===== config.mk =====
export PLATFORM = asap7
export DESIGN_NAME = sn_ring_master
export DESIGN_NICKNAME = d
export VERILOG_FILES = /design/src/rtl/sn_ring_master.sv
export SDC_FILE = /design/constraint.sdc
export NUM_CORES = 1
export LEC_CHECK = 0
export BUFFER_PORTS_ARGS = -buffer_cell BUFx4_ASAP7_75t_R
export CORE_ASPECT_RATIO = 1.25
export CORE_UTILIZATION = 45
export CORNER = BC
export CTS_BUF_LIST = BUFx8_ASAP7_75t_R
export CTS_CLUSTER_DIAMETER = 40
export CTS_CLUSTER_SIZE = 28
export DETAILED_ROUTE_END_ITERATION = 7
export GPL_TIMING_DRIVEN = 0
export MAX_ROUTING_LAYER = M5
export PLACE_DENSITY = 0.73
export SLEW_MARGIN = 20
export SYNTH_ARGS = -nofsm -noshare
export SYNTH_HDL_FRONTEND = slang
export SYNTH_SLANG_ARGS = --single-unit
export TNS_END_PERCENT = 100

===== constraint.sdc =====
# times in ps, capacitances in fF
create_clock -name clk -period 760 [get_ports clk]
set_input_delay 228 -clock clk [delete_from_list [all_inputs] [get_ports clk]]
set_output_delay 228 -clock clk [all_outputs]
set_load 0.5 [all_outputs]

===== src/rtl/sn_ring_master.sv =====
// sn_ring_master: initiator for the SN control ring.
//
// Accepts one host command at a time and drives it into the head of the tile
// chain. It then waits for the ack/done pair to come back from the chain tail
// and returns a response (completion or timeout) to the host.
//
// Ports
//   clk, rst                  clock; synchronous active-high reset
//   cmd_valid / cmd_ready     host command handshake (op/tile/addr/len)
//   ring_op/tile/addr/len     command fields driven into the chain head
//   ring_ack, ring_done       returning ack/done from the chain tail
//   rsp_valid / rsp_ready     response handshake (err/tile/cycles)
//   dbg_state                 current FSM state, for observation only
//
// Handshakes: a transfer happens on a rising edge where valid && ready are both
// high. The command side is ready only in IDLE. Once rsp_valid rises, it and the
// rsp_* fields stay stable until the transfer.
module sn_ring_master #(
  parameter int TILE_WIDTH     = 4,
  parameter int ADDR_WIDTH     = 64,
  parameter int WL_LEN_BITS    = 32,
  parameter int OP_WIDTH       = 2,
  parameter int CNT_WIDTH      = 16,
  parameter int TIMEOUT_CYCLES = 1024
) (
  input  logic                   clk,
  input  logic                   rst,
  input  logic                   cmd_valid,
  output logic                   cmd_ready,
  input  logic [OP_WIDTH-1:0]    cmd_op,
  input  logic [TILE_WIDTH-1:0]  cmd_tile,
  input  logic [ADDR_WIDTH-1:0]  cmd_addr,
  input  logic [WL_LEN_BITS-1:0] cmd_len,
  output logic [OP_WIDTH-1:0]    ring_op,
  output logic [TILE_WIDTH-1:0]  ring_tile,
  output logic [ADDR_WIDTH-1:0]  ring_addr,
  output logic [WL_LEN_BITS-1:0] ring_len,
  input  logic                   ring_ack,
  input  logic                   ring_done,
  output logic                   rsp_valid,
  input  logic                   rsp_ready,
  output logic                   rsp_err,
  output logic [TILE_WIDTH-1:0]  rsp_tile,
  output logic [CNT_WIDTH-1:0]   rsp_cycles,
  output logic [1:0]             dbg_state
);

  typedef enum logic [1:0] {
    S_IDLE      = 2'd0,
    S_SEND      = 2'd1,
    S_WAIT_DONE = 2'd2,
    S_RESP      = 2'd3
  } state_e;

  localparam logic [CNT_WIDTH-1:0] TIMEOUT_CNT = CNT_WIDTH'(TIMEOUT_CYCLES);

  state_e                 state_q, state_d;
  logic [CNT_WIDTH-1:0]   cnt_q, cnt_d;
  logic                   cmd_ready_q, cmd_ready_d;
  logic [OP_WIDTH-1:0]    ring_op_q, ring_op_d;
  logic [TILE_WIDTH-1:0]  ring_tile_q, ring_tile_d;
  logic [ADDR_WIDTH-1:0]  ring_addr_q, ring_addr_d;
  logic [WL_LEN_BITS-1:0] ring_len_q, ring_len_d;
  logic                   rsp_valid_q, rsp_valid_d;
  logic                   rsp_err_q, rsp_err_d;
  logic [TILE_WIDTH-1:0]  rsp_tile_q, rsp_tile_d;
  logic [CNT_WIDTH-1:0]   rsp_cycles_q, rsp_cycles_d;

  // cnt_inc is the count including the current SEND/WAIT_DONE cycle; it is
  // what gets reported if the command finishes in this cycle.
  logic [CNT_WIDTH-1:0]   cnt_inc;
  logic                   timeout_hit;

  assign cnt_inc     = cnt_q + 1'b1;
  assign timeout_hit = (cnt_inc == TIMEOUT_CNT);

  always_comb begin
    state_d      = state_q;
    cnt_d        = cnt_q;
    cmd_ready_d  = cmd_ready_q;
    ring_op_d    = ring_op_q;
    ring_tile_d  = ring_tile_q;
    ring_addr_d  = ring_addr_q;
    ring_len_d   = ring_len_q;
    rsp_valid_d  = rsp_valid_q;
    rsp_err_d    = rsp_err_q;
    rsp_tile_d   = rsp_tile_q;
    rsp_cycles_d = rsp_cycles_q;

    unique case (state_q)
      S_IDLE: begin
        if (cmd_valid) begin
          ring_op_d   = cmd_op;
          ring_tile_d = cmd_tile;
          ring_addr_d = cmd_addr;
          ring_len_d  = cmd_len;
          cnt_d       = '0;
          cmd_ready_d = 1'b0;
          state_d     = S_SEND;
        end
      end

      S_SEND: begin
        cnt_d = cnt_inc;
        // done is only meaningful together with (or after) ack; a lone done
        // in SEND is ignored, so it cannot rescue a timeout here.
        if (ring_ack && ring_done) begin
          ring_op_d    = '0;
          rsp_valid_d  = 1'b1;
          rsp_err_d    = 1'b0;
          rsp_tile_d   = ring_tile_q;
          rsp_cycles_d = cnt_inc;
          state_d      = S_RESP;
        end else if (timeout_hit) begin
          ring_op_d    = '0;
          rsp_valid_d  = 1'b1;
          rsp_err_d    = 1'b1;
          rsp_tile_d   = ring_tile_q;
          rsp_cycles_d = cnt_inc;
          state_d      = S_RESP;
        end else if (ring_ack) begin
          ring_op_d = '0;
          state_d   = S_WAIT_DONE;
        end
      end

      S_WAIT_DONE: begin
        cnt_d = cnt_inc;
        // done takes priority over a timeout landing in the same cycle.
        if (ring_done || timeout_hit) begin
          rsp_valid_d  = 1'b1;
          rsp_err_d    = !ring_done;
          rsp_tile_d   = ring_tile_q;
          rsp_cycles_d = cnt_inc;
          state_d      = S_RESP;
        end
      end

      S_RESP: begin
        if (rsp_ready) begin
          rsp_valid_d = 1'b0;
          cmd_ready_d = 1'b1;
          state_d     = S_IDLE;
        end
      end

      default: state_d = S_IDLE;
    endcase
  end

  always_ff @(posedge clk) begin
    if (rst) begin
      state_q      <= S_IDLE;
      cnt_q        <= '0;
      cmd_ready_q  <= 1'b1;
      ring_op_q    <= '0;
      ring_tile_q  <= '0;
      ring_addr_q  <= '0;
      ring_len_q   <= '0;
      rsp_valid_q  <= 1'b0;
      rsp_err_q    <= 1'b0;
      rsp_tile_q   <= '0;
      rsp_cycles_q <= '0;
    end else begin
      state_q      <= state_d;
      cnt_q        <= cnt_d;
      cmd_ready_q  <= cmd_ready_d;
      ring_op_q    <= ring_op_d;
      ring_tile_q  <= ring_tile_d;
      ring_addr_q  <= ring_addr_d;
      ring_len_q   <= ring_len_d;
      rsp_valid_q  <= rsp_valid_d;
      rsp_err_q    <= rsp_err_d;
      rsp_tile_q   <= rsp_tile_d;
      rsp_cycles_q <= rsp_cycles_d;
    end
  end

  assign cmd_ready  = cmd_ready_q;
  assign ring_op    = ring_op_q;
  assign ring_tile  = ring_tile_q;
  assign ring_addr  = ring_addr_q;
  assign ring_len   = ring_len_q;
  assign rsp_valid  = rsp_valid_q;
  assign rsp_err    = rsp_err_q;
  assign rsp_tile   = rsp_tile_q;
  assign rsp_cycles = rsp_cycles_q;
  assign dbg_state  = state_q;

endmodule


[Word-level counts from Yosys, hierarchy flattened]
Index checks and enable logic that the tools add are counted.
Word-level totals
  register bits after elaboration: 143
  bits of input ports: 108
  output and inout port bits: 127
  word-level logic and storage cells: 71
Operators by class
  $add $sub $neg: 1
  eq/ne operators: 9
  multiplexer cells: 33
  reductions and logical operators: 17
Operator list (number)
  16-bit two-way mux: 4
  16-bit one-hot mux with 2 select lines: 2
  2-bit two-way mux: 10
  16-bit by 1-bit adder with 16-bit output, second input constant: 1
  16-bit by 11-bit equality test with 1-bit output, second input constant: 1
  4-bit two-way mux: 3
  3-bit AND reduction: 3
  1-bit two-way mux: 8
  2-bit one-hot mux with 4 select lines: 1
  4-bit one-hot mux with 2 select lines: 1
  4-bit AND reduction: 2
  2-bit nonzero test: 4
  2-bit inequality test, second input constant: 3
  2-bit equality test, second input constant: 2
  4-bit inequality test, second input constant: 1
  1-bit one-hot mux with 2 select lines: 2
  2-bit one-hot mux with 2 select lines: 1
  2-bit AND reduction: 2
  3-bit inequality test, second input constant: 1
  1-bit one-hot mux with 3 select lines: 1
  3-bit nonzero test: 1
  2-bit by 1-bit equality test with 1-bit output, second input constant: 1
  2-bit logical NOT: 1
  2-bit OR reduction: 1
  3 further kinds: 3

[Logic depth before layout (Yosys ltp)]
Gate-level depths: netlist of run 1.
  word-level depth: 5
  depth in mapped cells: 9
  mapped depth without buffers: 6

[Least setup slack after synthesis of run 1]
OpenSTA, ideal clock, no wires.
  path type: input to register
  from: in ring_ack
  to: reg rsp_cycles_q[4] (netlist: rsp_cycles[4])
  setup time: 15.4 ps
  arrival time: 357.7 ps
  required time: 744.6 ps
  setup slack: 386.9 ps
  cell stages on the path: 7
  buffers on the path: 1
  cell sequence: AND2x2 > AND3x1 > OR2x2 > AOI21x1 > BUFx6f > OR4x1 > NAND2x2
On the way
  longest elaborated chain between the ends: 3
  elaborated cells between the ends (all ways): 5
  those cells by class: 1 x eq/ne; 2 x mux; 2 x reduce/logical
Ends and longest elaborated chain
  start, declared: line 38  | input logic ring_ack,
  1-bit logical AND *: line 107  | if (ring_ack && ring_done) begin
  3-bit inequality test (no source line) / 16-bit two-way mux (equally long branches)
  3-bit AND reduction (no source line) / 16-bit one-hot mux with 2 select lines (equally long branches)
  end signal, assigned: line 175  | rsp_cycles_q <= rsp_cycles_d;
  end, declared: line 67  | logic [CNT_WIDTH-1:0] rsp_cycles_q, rsp_cycles_d;
Every way passes the cells marked *; elsewhere a longest branch is shown, timed or not.
A chain may end at the register's enable or synchronous reset.

[Worst setup path in the final report of run 1]
  from: reg state_q[1] (netlist: dbg_state[1])
  to: out dbg_state[1]
RTL lines
  start, declared: line 57  | state_e state_q, state_d;
  start signal, assigned: line 165  | state_q <= state_d;
  end, declared: line 45  | output logic [1:0] dbg_state
No word-level cell between the ends.

==> impl_metrics.yaml, run 1 <==
critical_path:
  critPathArrivalTime_ps: 142
  worstPathCellList: "INVx1 -> BUFx4"
  critPathTopFamily: "buffers and inverters"
  worst_path_max_delay_cell: "DFFHQNx1"
  crit_required_ps: 532
  critPathBufInv: 2
  path_class: "register to output pin"
  endpoint_kind: "output pin"
  crit_fanout: 7
  cpPeakStageDelay_ps: 41
  cp-start-kind: "register"
final_layout:
  diodes: 0
  area_delta_synth_final_pct: 35.5
  drive_gt1_share_pct: 59.2
  final_cells: 1089
  nNetsFinal: 1068
  n_fill_cell: 1089
yosys:
  synth_top_area_share_pct: 46.2
  yosysMostFrequentCell: "DFFHQNx1"
  synth_top_area_cell: "DFFHQNx1"
  syn_area_per_cell_um2: 0.128
  ys_types: 28
  synth_nets: 815
  netlist_area_um2: 90.2
  synthTopCellsByCount: "DFFHQNx1, INVx1, OA211x2, OR2x2, BUFx2"
  synth-async-reset-ratio_pct: 0
  ys_warn_count: 1
  synth-seq-cells: 143
  netlist_top_cells_area: "DFFHQNx1, OA211x2, OR2x2"
  syn-instance-count: 707
  synth_ff_type: "DFFHQNx1"
  seq_area_frac_synth_pct: 46.2
floorplanning:
  initial_core_util_pct: 45.6
  core.rowCount: 58
  core-area_um2: 198
  die_x_um: 14.7
  die_h_um: 17.8
  die_area_um2: 261
  io_pins: 235
sta:
  worstMarginPinSlew_ps: 68.6
  finalSetupViolations: 0
  rsz0062_at_grt: "no"
  max_freq_mhz: 2700
  setup_tns_ps: 0
  finalClockSkew_ps: 3.76
  max_slew_margin_pct: 78.6
  hold_viol_final: 0
  hold-worst-slack_ps: 37.2
  post-route-period-util_pct: 48.7
  drv_slew: 0
  period_minus_slack_ps: 370
clock_tree:
  hold_buffers: 0
  cts_resized: 0
  cts.clk_slew.worst_paths_ps: 13
  htree_levels: 4
  root_buffer: "BUFx8"
  post-cts-setup-buffers: 0
  cts_tree: "done"
  clock_path_buffers: 2
  numCtsBuffers: 17
  cts.sinks: 143
  clock_latency_ps: 48
worst_hold_path:
  hold_class: "register to register"
power_and_ir_drop:
  leakagePower_uw: 0.0835
  power.density_nw_per_um2: 6860
  peakVddDrop_uv: 2130
global_routing:
  grt_pass1_wl_um: 3220
  grt_use_total_pct: 12.7
  grt_max_degree: 17
  grt-ovfl-total: 0
  grt_pass1_vias: 6277
routing:
  first_pass_iters: 4
  vias: 6804
  drt-initial-drc-count: 173
  vias_per_cell: 6.25
  wl_um: 2120
  wire_per_inst_um: 1.94
  route.detailed.drc: 0
  ant_nets: 0
place:
  placed_cells: 1057
  portBuffers: 234
  gp_congestion: 0.630
  hpwlAfterDp_um: 1660
run:
  drv_cap: 0
status:
  status: "finished clean"
stage by stage:
step	setup slack [ps]	util (%)	area (um2)	total power, uW
3_5_place_dp	354	59.4	117	612
6_report	390	61.8	122	839
4_1_cts	388	61.8	122	845
5_1_grt	382	61.8	122	864
2_1_floorplan	387	-	90.2	512
3_3_place_gp	355	59.4	117	611
flip-flops by register name, indices dropped and copies added (netlist names):
| register | count |
|---|---|
| ring_len | 32 |
| cnt_q | 16 |
| rsp_valid | 1 |
| cmd_ready | 1 |
| ring_addr | 64 |
| ring_op | 2 |
| dbg_state | 2 |
| rsp_err | 1 |
| rsp_tile | 4 |
| rsp_cycles | 16 |
| ring_tile | 4 |
logic make-up after synthesis:
| kind of cell | Yosys count | share of synthesized area, % |
|---|---|---|
| AO/OA/AOI/OAI | 157 | 20.1 |
| XOR/XNOR | 9 | 1.60 |
| buffers and inverters | 189 | 11.1 |
| flip-flops | 143 | 46.2 |
| AND/OR/NAND/NOR | 209 | 20.9 |
where the power goes:
part           internal, uW  switching [uW]  leakage [uW]
Combinational           146             102        0.0566
Sequential              342            11.4        0.0232
Clock                   114             124       0.00364
layer usage:
layer	GRT usage, %	wire [um]
M2	21.9	812
M3	18.3	928
M4	4.16	254
M5	3.75	123
M6	-	0
M7	-	0
cell usage in the layout, fill, tap and decap left out, types with 15 or more instances in the layout:
cell        n
OA211x2   106
AND2x2     15
BUFx8      17
INVx1     139
OR2x2     106
OA21x2     15
BUFx4     234
DFFHQNx1  143
OR3x1      26
BUFx2      44
NAND2x1    25
worst paths after layout:
| path | from | end | slack, ps | depth (start not counted) |
|---|---|---|---|---|
| max | dbg_state[1]$_SDFFE_PP0P_ | dbg_state[1] | 390 | 2 |
| min | rsp_valid$_SDFFE_PP0P_ | rsp_valid$_SDFFE_PP0P_ | 37 | 1 |
| max reg2reg | cnt_q[1]$_SDFFE_PP0P_ | rsp_cycles[5]$_SDFFE_PP0P_ | 480 | 8 |
| min reg2reg | rsp_valid$_SDFFE_PP0P_ | rsp_valid$_SDFFE_PP0P_ | 37 | 1 |
area by class of cell:
| class | instances | area [um2] | share of cell area (%) |
|---|---|---|---|
| Sequential cell | 143 | 41.7 | 34.1 |
| Multi-Input combinational cell | 375 | 38.5 | 31.5 |
| Timing Repair Buffer | 234 | 23.9 | 19.5 |
| Inverter | 138 | 6.04 | 4.94 |
| Buffer | 51 | 3.99 | 3.27 |
| Tap cell | 116 | 3.38 | 2.77 |
| Clock buffer | 17 | 2.97 | 2.43 |
| Clock inverter | 15 | 1.79 | 1.47 |
No activity file was read; power rests on OpenSTA's default activity.
==> run 2: changes to the inputs <==
--- a/config.mk
+++ b/config.mk
@@ -5,6 +5,7 @@
 export SDC_FILE = /design/constraint.sdc
 export NUM_CORES = 1
 export LEC_CHECK = 0
+export ABC_AREA = 1
 export BUFFER_PORTS_ARGS = -buffer_cell BUFx4_ASAP7_75t_R
 export CORE_ASPECT_RATIO = 1.25
 export CORE_UTILIZATION = 45
@@ -15,7 +16,7 @@
 export DETAILED_ROUTE_END_ITERATION = 7
 export GPL_TIMING_DRIVEN = 0
 export MAX_ROUTING_LAYER = M5
-export PLACE_DENSITY = 0.73
+export PLACE_DENSITY = 0.75
 export SLEW_MARGIN = 20
 export SYNTH_ARGS = -nofsm -noshare
 export SYNTH_HDL_FRONTEND = slang
==> constraint.sdc (replaced) <==
# times in ps, capacitances in fF
create_clock -name clk -period 300 [get_ports clk]
set_input_delay 90 -clock clk [delete_from_list [all_inputs] [get_ports clk]]
set_output_delay 90 -clock clk [all_outputs]
set_load 0.5 [all_outputs]
==> run 2 against run 1 <==
Compared with the run above: utilization is 0.82 points lower; routed wire length is 4.0% higher; largest cell class is now multi-input gates; power rose to 3.0 times the previous value; sequential power grew to 2.7 times the previous value; flip-flop and latch count is the same; critical path depth rose by 10; largest power group unchanged; first-iteration DRC count down 62%.
==> impl_metrics.yaml, run 2 <==
sta:
  worstMarginPinSlew_ps: 53.4
  drv_slew: 0
  worst_slack_ps: 12.7
  setup_tns_ps: 0
  rsz0062_at_grt: "no"
  hold_viol_final: 0
  period_minus_slack_ps: 287
  max_slew_margin_pct: 83.3
  finalClockSkew_ps: 3.88
  post-route-period-util_pct: 95.8
  finalSetupViolations: 0
  max_freq_mhz: 3480
critical_path:
  crit_fanout: 10
  crit_top_cell: "NAND2x2"
  worst_path_max_delay_cell: "DFFHQNx1"
  crit_required_ps: 336
  endpoint_kind: "register"
  r2r_end: "rsp_tile[2]$_SDFFE_PP0P_"
  r2r_start: "cnt_q[0]$_SDFFE_PP0P_"
  ff2ff_setup_slack_ps: 13
  cp-start-kind: "register"
  worstPathCellList: "NOR2x2 -> NAND2x2 -> NOR2x2 -> NAND2x2 -> XOR2x2 -> NOR2x2 -> NAND2x2 -> OAI21x1 -> NAND2x2 -> BUFx6f -> OAI21x1 -> AOI21x1"
  cpPeakStageDelay_ps: 56
  path_class: "register to register"
  critPathArrivalTime_ps: 323
  ff2ff_path_depth: 12
power_and_ir_drop:
  power_uw: 2540
  leakagePower_uw: 0.0813
  peakVddDrop_uv: 5610
  power.density_nw_per_um2: 19700
worst_hold_path:
  min_to: "rsp_valid$_SDFFE_PP0P_"
  hold_depth: 1
  worstHoldStart: "rsp_valid$_SDFFE_PP0P_"
  hold_class: "register to register"
yosys:
  ys_warn_count: 1
  synth_top_area_share_pct: 43.2
  synth-seq-cells: 143
  netlist_top_cells_area: "DFFHQNx1, OA21x2, INVx1"
  synth-async-reset-ratio_pct: 0
  synthTopCellsByCount: "OA21x2, INVx1, DFFHQNx1"
  yosysMostFrequentCell: "OA21x2"
  seq_area_frac_synth_pct: 43.2
  synth_top_area_cell: "DFFHQNx1"
  synth_ff_type: "DFFHQNx1"
  syn-instance-count: 751
  netlist_area_um2: 96.6
  syn_area_per_cell_um2: 0.129
  synth_nets: 859
  ys_types: 24
routing:
  wire_per_inst_um: 1.94
  first_pass_iters: 4
  vias: 6979
  vias_per_cell: 6.14
  wl_um: 2200
  ant_nets: 0
  route.detailed.drc: 0
  drt-initial-drc-count: 66
place:
  place_area_um2: 124
  hpwlAfterDp_um: 1790
  dpl_worst_slack_ps: 16.4
  gp_congestion: 0.625
  portBuffers: 233
global_routing:
  grt-ovfl-total: 0
  grt_pass1_vias: 6993
  grt_max_degree: 17
  grt_pass1_wl_um: 3460
  grt_use_total_pct: 12.8
floorplanning:
  core.rowCount: 60
  core-area_um2: 212
  die_h_um: 18.4
  die_x_um: 15.1
  io_pins: 235
  die_area_um2: 278
  initial_core_util_pct: 45.6
clock_tree:
  hold_buffers: 0
  htree_levels: 4
  cts_resized: 0
  post-cts-setup-buffers: 0
  cts.clk_slew.worst_paths_ps: 13
  clock_path_buffers: 2
  clock_latency_ps: 48
  cts.sinks: 143
  numCtsBuffers: 17
  cts_tree: "done"
  root_buffer: "BUFx8"
status:
  status: "finished clean"
final_layout:
  design_area_um2: 129
  drive_gt1_share_pct: 55.0
  largest_reg_flops: 64
  layout_commonest_cell: "BUFx4"
  area_delta_synth_final_pct: 33.5
  nNetsFinal: 1111
  diodes: 0
  layout_common_cells: "BUFx4, OA21x2, INVx1"
run:
  drv_cap: 0
[run 2: cell count changes after synthesis, moves of 9 or more]
| cell | before | now |
|---|---|---|
| AOI21x1 | 10 | 30 |
| NOR2x1 | 7 | 28 |
| AO22x1 | 1 | 14 |
| OR3x1 | 26 | 0 |
| OA21x2 | 15 | 203 |
| INVx1 | 138 | 158 |
| OR2x2 | 106 | 0 |
| XOR2x2 | 1 | 11 |
| OAI21x1 | 6 | 31 |
| NAND3x1 | 0 | 25 |
| OA211x2 | 106 | 1 |
| NAND2x1 | 25 | 16 |
[run 2: metal layers]
metal / GRT usage [%] / vias up / routed length, um
M7: - / - / 0
M6: - / 0 / 0
M5: 4.60 / 0 / 154
M4: 7.34 / 149 / 295
M3: 18.7 / 399 / 1020
M2: 17.9 / 3537 / 738
M1: - / 2894 / -
[run 2: through the flow]
| step | std cells | hold WS, ps | utilization (%) |
|---|---|---|---|
| finish | 1136 | 37.2 | 60.9 |
| global route | 1136 | 39.7 | 60.9 |
| CTS | 1136 | 37.6 | 60.9 |
| detailed placement | 1104 | 37.1 | 58.5 |
| global placement | 1104 | 36.5 | 58.5 |
| floorplan | 751 | 35.2 | - |
[run 2: cell families after synthesis]
group | Yosys count | share of synthesized area, %
XOR/XNOR | 11 | 1.83
flip-flops | 143 | 43.2
AO/OA/AOI/OAI | 284 | 31.5
AND/OR/NAND/NOR | 106 | 12.4
buffers and inverters | 207 | 11.1
[run 2: critical path, delay by kind of cell (launching register included)]
kind	cells	cell delay (ps)
AOI/OAI and AO/OA	3	39
xor gates and xnor gates	1	34
buffers and inverters	1	20
DFF	1	56
and+or+nand+nor	7	117
[run 2: how the worst max path moves through the flow]
stage                     startpoint                           to  slack (ps)  cells after the start
4_1_cts        cnt_q[0]$_SDFFE_PP0P_  rsp_cycles[14]$_SDFFE_PP0P_          14                     12
3_5_place_dp   cnt_q[0]$_SDFFE_PP0P_     rsp_tile[2]$_SDFFE_PP0P_          16                     12
6_report       cnt_q[0]$_SDFFE_PP0P_     rsp_tile[2]$_SDFFE_PP0P_          13                     12
2_1_floorplan  cnt_q[0]$_SDFFE_PP0P_         rsp_err$_SDFFE_PP0P_          37                     12
3_3_place_gp   cnt_q[0]$_SDFFE_PP0P_     rsp_tile[2]$_SDFFE_PP0P_          17                     12
5_1_grt        cnt_q[0]$_SDFFE_PP0P_     rsp_tile[2]$_SDFFE_PP0P_           2                     13
[run 2: layout make-up]
type,count,area (um2)
Clock buffer,18,3.15
Tap cell,120,3.50
Inverter,158,6.91
Timing Repair Buffer,233,23.8
Multi-Input combinational cell,401,44.2
Buffer,49,3.83
Clock inverter,14,1.95
Fill cell,1127,82.7
Sequential cell,143,41.7
[run 2: where the power goes]
part	switching, uW	internal (uW)
Sequential	38.8	927
Clock	319	303
Combinational	436	518
Total	794	1750
==> run 3: changes to the inputs <==
--- a/config.mk
+++ b/config.mk
@@ -16,7 +16,7 @@
 export DETAILED_ROUTE_END_ITERATION = 7
 export GPL_TIMING_DRIVEN = 0
 export MAX_ROUTING_LAYER = M5
-export PLACE_DENSITY = 0.75
+export PLACE_DENSITY = 0.72
 export SLEW_MARGIN = 20
 export SYNTH_ARGS = -nofsm -noshare
 export SYNTH_HDL_FRONTEND = slang
==> constraint.sdc (replaced) <==
# times in ps, capacitances in fF
create_clock -name clk -period 325 [get_ports clk]
set_input_delay 97.5 -clock clk [delete_from_list [all_inputs] [get_ports clk]]
set_output_delay 97.5 -clock clk [all_outputs]
set_load 0.5 [all_outputs]
==> run 3 against run 2 <==
Compared with the run above: routed wire length down 0.36%; via count decreased by 0.62%; register-to-register slack gained 25 ps; final cell count is the same; critical path type unchanged; hold slack got worse by 0.48 ps; cell area is the same; largest power group unchanged; highest routed layer unchanged; combinational power fell by 7.7%; power shrank 7.8%.
==> impl_metrics.yaml, run 3 (synthesis gave the netlist of run 2 again) <==
sta:
  max_freq_mhz: 3480
  worstMarginPinSlew_ps: 55.4
  hold_viol_final: 0
  finalClockSkew_ps: 3.81
  setup_tns_ps: 0
  hold-worst-slack_ps: 36.7
  finalSetupViolations: 0
  post-route-period-util_pct: 88.3
  period_minus_slack_ps: 287
  rsz0062_at_grt: "no"
  drv_slew: 0
  max_slew_margin_pct: 82.7
global_routing:
  grt_pass1_vias: 6852
  grt_max_degree: 17
  grt_use_total_pct: 12.6
  grt_pass1_wl_um: 3420
  grt-ovfl-total: 0
critical_path:
  crit_required_ps: 361
  cp-start-kind: "register"
  ff2ff_setup_slack_ps: 38
  cpPeakStageDelay_ps: 56
  endpoint_kind: "register"
  crit_top_cell: "NAND2x2"
  worst_path_max_delay_cell: "DFFHQNx1"
  worstPathCellList: "NOR2x2 -> NAND2x2 -> NOR2x2 -> NAND2x2 -> XOR2x2 -> NOR2x1 -> NAND2x2 -> OAI21x1 -> INVx1 -> BUFx2 -> OAI21x1 -> AOI21x1"
  crit_fanout: 10
  critPathArrivalTime_ps: 323
  path_class: "register to register"
final_layout:
  n_fill_cell: 1105
  nNetsFinal: 1111
  layout_common_cells: "BUFx4, OA21x2, INVx1"
  diodes: 0
  largest_reg_flops: 64
  final_core_util_pct: 60.9
  final_cells: 1136
  area_delta_synth_final_pct: 33.5
  layout_commonest_cell: "BUFx4"
  drive_gt1_share_pct: 55.0
routing:
  vias_per_cell: 6.11
  wl_um: 2200
  vias: 6936
  first_pass_iters: 3
  drt-initial-drc-count: 138
  wire_per_inst_um: 1.93
  ant_nets: 0
  route.detailed.drc: 0
clock_tree:
  cts.clk_slew.worst_paths_ps: 13
  htree_levels: 4
  root_buffer: "BUFx8"
  numCtsBuffers: 17
  hold_buffers: 0
  cts.sinks: 143
  clock_path_buffers: 2
  cts_resized: 0
  post-cts-setup-buffers: 0
  cts_tree: "done"
  clock_latency_ps: 48
status:
  status: "finished clean"
place:
  gp_congestion: 0.609
  portBuffers: 233
  hpwlAfterDp_um: 1780
  placed_cells: 1104
floorplanning:
  io_pins: 235
  die_area_um2: 278
  die_h_um: 18.4
  initial_core_util_pct: 45.6
  core-area_um2: 212
  core.rowCount: 60
  die_x_um: 15.1
worst_hold_path:
  hold_class: "register to register"
power_and_ir_drop:
  peakVddDrop_uv: 5270
  power.density_nw_per_um2: 18200
  leakagePower_uw: 0.0813
run:
  drv_cap: 0
-- run 3: changes by cell type in the layout (fill, tap and decap cells not counted) --
cell   before  now
INVx4       4    6
INVx2       1    0
INVx6       2    1
-- run 3: worst paths after layout --
kind | start | end | cells past startpoint
worst max-delay path | cnt_q[0]$_SDFFE_PP0P_ | rsp_cycles[1]$_SDFFE_PP0P_ | 12
worst min-delay path | rsp_valid$_SDFFE_PP0P_ | rsp_valid$_SDFFE_PP0P_ | 1
worst max register to register | cnt_q[0]$_SDFFE_PP0P_ | rsp_cycles[1]$_SDFFE_PP0P_ | 12
worst min register to register | rsp_valid$_SDFFE_PP0P_ | rsp_valid$_SDFFE_PP0P_ | 1
-- run 3: through the flow --
step / setup WS [ps] / cell area [um2] / power, uW
after floorplan: 61.5 / 96.6 / 1490
after global placement: 41.8 / 124 / 1800
after detailed placement: 40.5 / 124 / 1800
after CTS: 38.5 / 129 / 2360
after global routing: 25.7 / 129 / 2410
final: 38.0 / 129 / 2340
-- run 3: cell type report --
type	instances	area, um2	share of cell area (%)
Buffer	49	3.83	2.97
Clock buffer	18	3.15	2.44
Clock inverter	14	1.95	1.51
Inverter	158	6.91	5.36
Multi-Input combinational cell	401	44.2	34.3
Sequential cell	143	41.7	32.3
Tap cell	120	3.50	2.71
Timing Repair Buffer	233	23.8	18.4
-- run 3: routing by layer --
layer  global-route usage, %  wire length, um  vias up
M7                         -                0        -
M4                      7.75              308      151
M6                         -                0        0
M5                      4.57              156        0
M3                      18.5             1010      417
M1                         -                -     2894
M2                      17.2              723     3474
-- run 3: worst max-delay path, delay by kind of cell, from the launching register on --
family,cells,cell delay (ps)
DFF,1,56
and+or+nand+nor,6,100
AOI/OAI and AO/OA,3,33
buffers and inverters,2,48
xor gates and xnor gates,1,32
-- run 3: power breakdown --
| group | switching (uW) | leakage [uW] | internal, uW |
|---|---|---|---|
| sequential | 36.1 | 0.0231 | 856 |
| combinational | 402 | 0.0544 | 479 |
| clock | 291 | 0.00376 | 279 |
